[src/rtl/intersection_liveness_monitor.sv]
`default_nettype none
// ============================================================================
// Module   : intersection_liveness_monitor
// Purpose  : Passive runtime monitor for the intersection controller. For
//            each request/green channel it checks that green follows a
//            request within MAX_WAIT cycles. It also checks that no
//            conflicting pair of greens is ever lit together. It keeps
//            sticky error flags, the worst observed latency per channel and
//            a saturating violation counter. It only observes; it never
//            drives the lights.
// Ports    : clock      - system clock, rising edge
//            reset      - asynchronous reset, active low
//            req        - per-channel service request (level)
//            green      - per-channel green indication
//            clear      - synchronous clear of sticky/statistics state
//            sel        - channel select for max_wait readout
//            pending    - request latched, green not yet seen
//            timeout    - sticky deadline-missed flag per channel
//            conflict   - sticky conflicting-green flag
//            err        - OR of timeout bits and conflict
//            max_wait   - worst recorded latency of channel sel
//            viol_count - saturating count of violation events
// Revision : 1.0 - initial release
// ============================================================================
module intersection_liveness_monitor #(
  parameter int NUM_CHAN = 4,
  parameter int MAX_WAIT = 25,
  parameter int CNT_W    = 8,
  parameter logic [NUM_CHAN*NUM_CHAN-1:0] CONFLICT_MASK = 16'h799E,
  parameter int VCNT_W   = 16
) (
  input  logic                        clock,
  input  logic                        reset,
  input  logic [NUM_CHAN-1:0]         req,
  input  logic [NUM_CHAN-1:0]         green,
  input  logic                        clear,
  input  logic [$clog2(NUM_CHAN)-1:0] sel,
  output logic [NUM_CHAN-1:0]         pending,
  output logic [NUM_CHAN-1:0]         timeout,
  output logic                        conflict,
  output logic                        err,
  output logic [CNT_W-1:0]            max_wait,
  output logic [VCNT_W-1:0]           viol_count
);

  localparam logic [1:0] ST_IDLE    = 2'd0;
  localparam logic [1:0] ST_WAIT    = 2'd1;
  localparam logic [1:0] ST_EXPIRED = 2'd2;

  localparam logic [CNT_W-1:0] MAX_WAIT_C = CNT_W'(MAX_WAIT);
  // Enough width for every channel timing out plus a conflict in one cycle.
  localparam int EV_W = $clog2(NUM_CHAN + 2);

  logic [NUM_CHAN-1:0]            to_evt_v;
  logic [NUM_CHAN-1:0][CNT_W-1:0] mw_all;

  // --------------------------------------------------------------------------
  // Per-channel deadline tracker
  // --------------------------------------------------------------------------
  for (genvar i = 0; i < NUM_CHAN; i++) begin : g_chan
    logic [1:0]       state;
    logic [1:0]       state_nxt;
    logic [CNT_W-1:0] cnt;
    logic [CNT_W-1:0] cnt_nxt;
    logic [CNT_W-1:0] cnt_inc;
    logic             pend;
    logic             to_evt;
    logic             rec_vld;
    logic [CNT_W-1:0] rec_lat;
    logic             to_reg;
    logic [CNT_W-1:0] mw_reg;
    logic [CNT_W-1:0] mw_base;
    logic [CNT_W-1:0] mw_nxt;

    assign cnt_inc = (cnt == {CNT_W{1'b1}}) ? cnt : cnt + CNT_W'(1);

    // State register
    always_ff @(posedge clock or negedge reset) begin
      if (!reset) begin
        state <= ST_IDLE;
        cnt   <= '0;
      end else begin
        state <= state_nxt;
        cnt   <= cnt_nxt;
      end
    end

    // Next-state logic. cnt counts cycles since the latching request, so
    // it also keeps counting on the transition into EXPIRED.
    always_comb begin
      state_nxt = state;
      cnt_nxt   = cnt;
      case (state)
        ST_IDLE: begin
          if (req[i] && !green[i]) begin
            state_nxt = ST_WAIT;
            cnt_nxt   = CNT_W'(1);
          end else begin
            cnt_nxt   = '0;
          end
        end
        ST_WAIT: begin
          if (green[i]) begin
            state_nxt = ST_IDLE;
            cnt_nxt   = '0;
          end else begin
            cnt_nxt = cnt_inc;
            if (cnt == MAX_WAIT_C) state_nxt = ST_EXPIRED;
          end
        end
        ST_EXPIRED: begin
          if (green[i]) begin
            state_nxt = ST_IDLE;
            cnt_nxt   = '0;
          end else begin
            cnt_nxt   = cnt_inc;
          end
        end
        default: begin
          state_nxt = ST_IDLE;
          cnt_nxt   = '0;
        end
      endcase
    end

    // Output logic: pending flag, timeout event and latency recording.
    // A request served in the same cycle it arrives records latency 0.
    always_comb begin
      pend    = (state == ST_WAIT) || (state == ST_EXPIRED);
      to_evt  = (state == ST_WAIT) && !green[i] && (cnt == MAX_WAIT_C);
      rec_vld = green[i] && (pend || (state == ST_IDLE && req[i]));
      rec_lat = pend ? cnt : '0;
    end

    // A new event in the same cycle as clear survives the clear.
    assign mw_base = clear ? '0 : mw_reg;
    assign mw_nxt  = (rec_vld && (rec_lat > mw_base)) ? rec_lat : mw_base;

    always_ff @(posedge clock or negedge reset) begin
      if (!reset) begin
        to_reg <= 1'b0;
        mw_reg <= '0;
      end else begin
        to_reg <= (to_reg && !clear) || to_evt;
        mw_reg <= mw_nxt;
      end
    end

    assign pending[i]  = pend;
    assign timeout[i]  = to_reg;
    assign to_evt_v[i] = to_evt;
    assign mw_all[i]   = mw_reg;
  end

  // --------------------------------------------------------------------------
  // Conflicting-green detection (upper triangle of the mask only)
  // --------------------------------------------------------------------------
  logic conf_now;

  always_comb begin
    conf_now = 1'b0;
    for (int a = 0; a < NUM_CHAN; a++) begin
      for (int b = a + 1; b < NUM_CHAN; b++) begin
        if (CONFLICT_MASK[a*NUM_CHAN+b] && green[a] && green[b]) conf_now = 1'b1;
      end
    end
  end

  // --------------------------------------------------------------------------
  // Violation counter and sticky conflict flag
  // --------------------------------------------------------------------------
  logic              conflict_r;
  logic [VCNT_W-1:0] viol_r;
  logic [EV_W-1:0]   ev_cnt;
  logic [VCNT_W-1:0] vc_base;
  logic [VCNT_W:0]   vc_sum;
  logic [VCNT_W-1:0] vc_nxt;

  always_comb begin
    ev_cnt = EV_W'(conf_now);
    for (int k = 0; k < NUM_CHAN; k++) begin
      ev_cnt = ev_cnt + EV_W'(to_evt_v[k]);
    end
    vc_base = clear ? '0 : viol_r;
    vc_sum  = {1'b0, vc_base} + (VCNT_W+1)'(ev_cnt);
    // Carry out of the top bit means the counter would wrap: hold at max.
    vc_nxt  = vc_sum[VCNT_W] ? {VCNT_W{1'b1}} : vc_sum[VCNT_W-1:0];
  end

  always_ff @(posedge clock or negedge reset) begin
    if (!reset) begin
      conflict_r <= 1'b0;
      viol_r     <= '0;
    end else begin
      conflict_r <= (conflict_r && !clear) || conf_now;
      viol_r     <= vc_nxt;
    end
  end

  assign conflict   = conflict_r;
  assign err        = (|timeout) || conflict_r;
  assign max_wait   = mw_all[sel];
  assign viol_count = viol_r;

endmodule
`default_nettype wire

[config.mk]
export PLATFORM = ihp-sg13g2
export DESIGN_NAME = intersection_liveness_monitor
export DESIGN_NICKNAME = d
export VERILOG_FILES = /design/src/rtl/intersection_liveness_monitor.sv
export SDC_FILE = /design/constraint.sdc
export NUM_CORES = 1
export LEC_CHECK = 0
export ABC_CLOCK_PERIOD_IN_PS = 2900
export BUFFER_PORTS_ARGS = -buffer_cell sg13g2_buf_2
export CAP_MARGIN = 0
export CORE_MARGIN = 20
export CORE_UTILIZATION = 55
export DETAILED_ROUTE_END_ITERATION = 10
export GPL_TIMING_DRIVEN = 0
export PLACE_DENSITY = 0.75
export SYNTH_ARGS = -nofsm -noshare
export SYNTH_HDL_FRONTEND = slang
export SYNTH_SLANG_ARGS = --single-unit
export TNS_END_PERCENT = 5
[constraint.sdc]
create_clock -name clock -period 2.9 [get_ports clock]
set_input_delay 0.435 -clock clock [delete_from_list [all_inputs] [get_ports clock]]
set_output_delay 0.435 -clock clock [all_outputs]
set_load 0.03 [all_outputs]
==> results of run 1 <==
==> worst paths after layout <==
kind,startpoint,to,cells after the start
worst max-delay path,g_chan[1].cnt[6],viol_count[4],14
worst min-delay path,green[2],g_chan[2].cnt[0],2
worst max register to register,g_chan[1].cnt[6],viol_count[4],14
worst min register to register,g_chan[1].to_reg,g_chan[1].to_reg,2
max in group asynchronous,reset,g_chan[0].cnt[3],4
min in group asynchronous,reset,g_chan[3].mw_reg[7],2
==> cell usage in the layout (no fill, tap or decap), drive strengths merged, types with 4 or more instances in the layout <==
cell,netlist,routed
nor2,74,74
o21ai,58,58
or2,10,10
a22oi,12,12
a21oi,36,36
nor3,18,18
xnor2,12,12
mux2,28,28
nor4,12,12
and3,6,6
or4,8,8
nand2,63,63
a221oi,8,8
nand4,13,13
xor2,10,10
and2,27,27
nor2b,35,35
or3,5,5
dfrbpq,93,93
mux4,8,8
nand3b,4,4
nand3,39,39
nand2b,25,25
buf,70,168
a21o,12,12
inv,32,35
==> what timing repair did <==
action / CTS / global route
setup buffers: 0 / 0
gates resized for setup: 0 / 1
endpoints found under the hold margin: 0 / 0
setup endpoints to repair: 0 / 9
==> metal layers <==
metal	track usage, %	up-vias	wire length [µm]
Metal5	0	-	33
Metal2	23.5	2532	11200
Metal3	14.2	190	9490
Metal1	-	2733	-
Metal4	0.261	6	1070
==> cell families (layout without fill, tap and decap cells) <==
| logic type | after synthesis | in the layout | synth area share (%) |
|---|---|---|---|
| XOR/XNOR | 22 | 22 | 2.96 |
| flip-flops | 93 | 93 | 42.2 |
| AND/OR/NAND/NOR | 342 | 342 | 28.6 |
| multiplexers | 36 | 36 | 7.55 |
| AO/OA/AOI/OAI | 126 | 126 | 11.7 |
| buffers and inverters | 102 | 203 | 7.03 |
==> cell usage after synthesis (all sizes together) <==
| master | count |
|---|---|
| or2 | 10 |
| and3 | 6 |
| nand2 | 63 |
| nand2b | 25 |
| nor2 | 74 |
| nor3 | 18 |
| a22oi | 12 |
| mux4 | 8 |
| nand4 | 13 |
| or4 | 8 |
| a21oi | 36 |
| nand3b | 4 |
| a21o | 12 |
| and2 | 27 |
| dfrbpq | 93 |
| xor2 | 10 |
| mux2 | 28 |
| or3 | 5 |
| nand3 | 39 |
| a221oi | 8 |
| xnor2 | 12 |
| o21ai | 58 |
| and4 | 3 |
| nor4 | 12 |
| inv | 32 |
| nor2b | 35 |
| buf | 70 |
==> area by class of cell <==
class	instances	area, µm²	area share, %
Sequential cell	93	4560	37.3
Buffer	70	584	4.78
Clock inverter	3	16.3	0.134
Multi-Input combinational cell	526	5480	44.8
Inverter	32	174	1.43
Clock buffer	17	749	6.13
Timing Repair Buffer	81	660	5.40
==> worst max-delay path, delay by kind of cell (launching register included) <==
family / cells / cell delay (ns)
compound gates: 4 / 0.46
flops: 1 / 0.20
simple gates: 4 / 0.92
mux: 1 / 0.23
buf+inv: 5 / 0.68
==> power groups by stage <==
stage / Clock [mW] / Combinational, mW / Sequential [mW]
2_1_floorplan: 0 / 0.116 / 1.79
5_1_grt: 1.28 / 0.214 / 1.77
4_1_cts: 1.23 / 0.195 / 1.77
6_report: 1.22 / 0.195 / 1.77
3_5_place_dp: 0 / 0.194 / 1.78
3_3_place_gp: 0 / 0.179 / 1.79
==> per-stage QoR <==
| step | util (%) | setup slack, ns | hold slack (ns) | std cells | area, µm² |
|---|---|---|---|---|---|
| floorplan | - | 0.770 | 0.274 | 721 | 10800 |
| global placement | 58.6 | 0.420 | 0.298 | 760 | 11100 |
| detailed placement | 60.3 | 0.192 | 0.307 | 802 | 11500 |
| CTS | 64.3 | 0.159 | 0.246 | 822 | 12200 |
| global route | 64.3 | 0.0520 | 0.259 | 822 | 12200 |
| finish | 64.3 | 0.275 | 0.268 | 822 | 12200 |
==> results.md, run 1 <==
- Sw frac: 16.4%
- Status: finished with violations
- Critical Path End Type: flop
- Worst relative slew slack: 79.6%
- Critical path peak fanout: 8
- RD Place Congestion: 0.499
- CP Launch Type: flop
- Clk network pwr share: around two fifths
- Flop pwr share: 55.6%
- Total power: 3.18 mW
- Area growth from synthesis to layout: 13.2%
- Hold Path Class: in2reg
- Sum Neg Setup Slack: 0 ns
- Total GRT Usage: 9.21%
- Period utilization: 90.5%
- TritonCTS Buffers: 17
- Avg Inst Size Synth: 15.0 µm²
- LEAKAGE: 492 nW
- Most used cell, CP: o21ai_1
- Clock sinks: 93
- Mapped Area: 10800 µm²
- Post-Syn Instances: 721
- Comb pwr share: about 6.1%
- P_sw: 522 µW
- Detail Placement HPWL: around 17000 µm
- Share of layout cells above drive strength 1: 9.37%
- Dominant cell type by area after synthesis: dfrbpq_1
- Unrepaired setup endpoints after global routing: no
- Syn. warnings: 1
- Internal cell power: 2.66 mW
- Routed Antenna Nets: 0
- FMAX: between 300 and 400 MHz
- #FFs+latches synth: 93
- DR vias/cell: 6.64
- Row cnt: 36
- Layout Nets: 834
- Failing checks: fanout limit
- Ports: 47
- Slowest stage delay, CP: 0.25 ns
- Initial antenna violation count: 0
- FILL cells: 971
- Max Cap Viol: 0
- Final setup violation count: 0
- Clk Latency, worst-skew pair: 0.30 ns
- Worst path required time: approximately 3.1 ns
- Total Die Area: 32400 µm²
- Top area cells in the synthesized netlist: dfrbpq_1, o21ai_1, nor2_1
- Synth cell types: 37
- Routed WL: between 20000 and 25000 µm
- Max-fanout violation count: 1
- Drt initial violations: around 430
- Worst slew pin tran: 0.511 ns
- Tmin final: 2.62 ns
- Worst clock skew: around 0.0065 ns
- Post-CTS Hold Buffers: 0
- Post-synthesis sequential area ratio: 42.2%
- DR vias: ~5500
- Clk pin slew, worst setup/hold paths: approximately 0.03 ns
- Root buf cell: buf_8
- DRC viols: 0
- Final Hold Vio Count: 0
- PortBufs: 39
- Initial DRT Pass Iterations: 5
- Diodes inserted: 0
- # H-tree levels: 4
- Die height: 180 µm
- GRT overflow: 0
- First-pass GRT wire length: 34700 µm
- # Taps: 0
- Max Slew Vio Count: 0
- Core Region: 19000 µm²
- Post-synth net total: between 700 and 800
- Routed WL per cell: 26.5 µm
- Vias in the first global route: between 5000 and 6000
- Clk buf depth: 2
- CTS tree: built
- Starting Density: 56.8%
- CP Class: reg2reg
- Crit path DAT: ~2.8 ns
- Die X: 180 µm
- Pin count of the biggest net entering global routing: 17
- PD cells: about 260 nW/µm²
- Crit path cell chain: buf_16 -> buf_1 -> or4_1 -> nor4_2 -> buf_2 -> a21oi_2 -> o21ai_1 -> mux2_2 -> nor4_2 -> o21ai_1 -> or4_1 -> buf_4 -> buf_1 -> o21ai_1
- R2R setup slack: 0.28 ns
- Peak supply drop: 8.67 mV
- Top cell type's share of synthesized area: 42.2%
- CP max-delay cell: nor4_2
Power figures use the tool's default switching activity.
==> run 2: changes to the inputs <==
--- a/config.mk
+++ b/config.mk
@@ -5,14 +5,16 @@
 export SDC_FILE = /design/constraint.sdc
 export NUM_CORES = 1
 export LEC_CHECK = 0
+export ABC_AREA = 1
 export ABC_CLOCK_PERIOD_IN_PS = 2900
 export BUFFER_PORTS_ARGS = -buffer_cell sg13g2_buf_2
 export CAP_MARGIN = 0
 export CORE_MARGIN = 20
 export CORE_UTILIZATION = 55
+export CTS_CLUSTER_SIZE = 6
 export DETAILED_ROUTE_END_ITERATION = 10
 export GPL_TIMING_DRIVEN = 0
-export PLACE_DENSITY = 0.75
+export PLACE_DENSITY = 0.76
 export SYNTH_ARGS = -nofsm -noshare
 export SYNTH_HDL_FRONTEND = slang
 export SYNTH_SLANG_ARGS = --single-unit
==> results.md, run 2 <==
- Pin count of the biggest net entering global routing: 17
- P_sw: about 550 µW
- GRT overflow: 0
- Area growth from synthesis to layout: 10.7%
- Final Hold Vio Count: 0
- Clock sinks: 93
- Routed WL per cell: 22.1 µm
- Hold Path Class: in2reg
- Starting Density: 56.2%
- Syn. warnings: 1
- FILL cells: ~940
- Slowest stage delay, CP: 0.19 ns
- Final core occ: 62.3%
- Die X: 175 µm
- Post-synthesis sequential area ratio: around 45%
- WL Metal3: between 8000 and 9000 µm
- DR vias: 5036
- # H-tree levels: 4
- R2R setup slack: 0.22 ns
- Clk pin slew, worst setup/hold paths: 0.04 ns
- Total GRT Usage: 8.32%
- Clk buf depth: 2
- Sw frac: about a fifth
- Max Slew Vio Count: 0
- FMAX: 373 MHz
- Post-Layout Cell Count: 841
- Status: finished with violations
- Commonest non-fill, non-tap cell in the layout: inv_1
- Synth cell types: 29
- DR vias/cell: 5.99
- Largest family of logic cells by synthesized area: simple AND/OR/NAND/NOR gates
- Total Die Area: 30700 µm²
- Initial antenna violation count: 0
- # Taps: 0
- Metal4 WL: 610 µm
- Critical Path End Type: flop
- #FFs+latches synth: between 90 and 100
- Worst path required time: approximately 3.1 ns
- Compound-cell area share of the yosys netlist: ~14%
- CP Launch Type: flop
- Critical path peak fanout: 8
- Dominant cell type by area after synthesis: dfrbpq_1
- Clk network pwr share: 25.8%
- Mapped Area: 10000 µm²
- Dpl cells: 818
- Cell area after layout: ~11000 µm²
- Count leader, synth: nand2_1
- Peak supply drop: 4.28 mV
- Share of layout cells above drive strength 1: 13.8%
- Wl on Metal2: 9950 µm
- Top area cells in the synthesized netlist: dfrbpq_1, nand2_1, nor2_1
- Diodes inserted: 0
- Critical path endpoint: viol_count[9]
- First-pass GRT wire length: 30100 µm
- Max Cap Viol: 0
- Avg Inst Size Synth: 13.6 µm²
- Dpl cell area: 10700 µm²
- Vias in the first global route: 5031
- Worst slew pin tran: 0.271 ns
- Worst clock skew: 0.0116 ns
- DRC viols: 0
- Multiplexer area fraction after synthesis: 0%
- Comb pwr share: 10.7%
- Root buf cell: buf_4
- Post-Syn Instances: 740
- Critical path launch point: g_chan[3].cnt[5]
- Tmin final: 2.68 ns
- TritonCTS Buffers: 17
- Routed WL: 18600 µm
- Commonest cells in the netlist: nand2_1, inv_1, dfrbpq_1, nor2_1, o21ai_1
- Sum Neg Setup Slack: 0 ns
- PortBufs: 43
- Post-synth net total: 753
- R2r startpoint: g_chan[3].cnt[5]
- Clk Latency, worst-skew pair: roughly 0.34 ns
- Core Region: 17800 µm²
- FF-to-FF End: viol_count[9]
- Routed Antenna Nets: 0
- Flop pwr share: 63.5%
- Layout Nets: roughly 850
- Ports: 47
- CTS tree: built
- CP Class: reg2reg
- Die height: 175 µm
- Final setup violation count: 0
- Post_cts resized: 0
- Top cell type's share of synthesized area: 45.4%
- Worst relative slew slack: 89.2%
- Failing checks: fanout limit
- Xor and xnor area share after synthesis: 2.60%
- Total power: 2.88 mW
- Max-fanout violation count: 1
- Simple-gate portion of the synthesized area: 27.7%
- Drt initial violations: 189
- Row cnt: 35
- Detail Placement HPWL: 14800 µm
- Crit path DAT: 2.90 ns
- Commonest non-fill, non-tap cells in the layout: inv_1, nand2_1, dfrbpq_1, nor2_1, buf_1
- LEAKAGE: 474 nW
- Internal cell power: about 2.3 mW
- PD cells: 260 nW/µm²
- RD Place Congestion: 0.480
- Period utilization: 92.5%
- Synth Flop Type: dfrbpq_1
- CP max-delay cell: dfrbpq_1
- Most used cell, CP: nand2_2
- R2R depth: 25
- Initial DRT Pass Iterations: 4
- Post-CTS Hold Buffers: 0
-- run 2: power groups by stage --
stage | clock network [mW] | logic, mW | registers (mW)
floorplan | 0 | 0.194 | 1.85
global placement | 0 | 0.284 | 1.85
detailed placement | 0 | 0.307 | 1.85
CTS | 0.762 | 0.309 | 1.83
global route | 0.808 | 0.343 | 1.83
finish | 0.743 | 0.309 | 1.83
-- run 2: what timing repair did --
action / 4_1_cts / 5_1_grt
endpoints found under the setup margin: 0 / 8
setup buffers: 0 / 3
endpoints found under the hold margin: 0 / 0
-- run 2: kinds of logic after synthesis --
group,Yosys count
AOI/OAI and AO/OA,142
xor gates and xnor gates,18
and+or+nand+nor,333
buffers and inverters,154
DFF,93
-- run 2: worst max-delay path, delay by kind of cell, from the launching register on --
family / cells / cell delay, ns
buf+inv: 5 / 0.49
xor+xnor: 1 / 0.14
flops: 1 / 0.19
simple gates: 18 / 1.68
compound gates: 1 / 0.07
-- run 2: metal layers --
metal   share of wire (%)  global-route usage (%)
Metal5                  0                       0
Metal4                3.3                  0.0738
Metal3                 43                    13.1
Metal2                 53                    21.1
-- run 2: cell type report --
type / count / area (µm²) / share of cell area, %
buffer: 31 / 319 / 2.87
multi-input combinational: 493 / 4450 / 40.1
timing repair buffer: 81 / 666 / 5.99
sequential: 93 / 4560 / 41.0
clock buffer: 17 / 392 / 3.53
inverter: 123 / 706 / 6.35
clock inverter: 3 / 16.3 / 0.147
-- run 2: stage by stage --
step	hold slack, ns	worst slack (ns)
3_5_place_dp	0.299	-0.0794
3_3_place_gp	0.294	0.201
5_1_grt	0.278	-0.0167
4_1_cts	0.282	0.185
6_report	0.292	0.217
2_1_floorplan	0.275	0.568
-- run 2: how the worst min path moves through the flow --
stage / startpoint / endpoint / slack (ns) / depth (start not counted)
after global routing: req[0] / g_chan[0].state[0] / 0.28 / 3
after floorplan: g_chan[1].cnt[3] / g_chan[1].cnt[3] / 0.27 / 2
after global placement: g_chan[2].cnt[2] / g_chan[2].cnt[2] / 0.29 / 2
after detailed placement: g_chan[1].cnt[2] / g_chan[1].cnt[2] / 0.30 / 2
final: req[2] / g_chan[2].cnt[0] / 0.29 / 3
after CTS: req[2] / g_chan[2].cnt[0] / 0.28 / 3
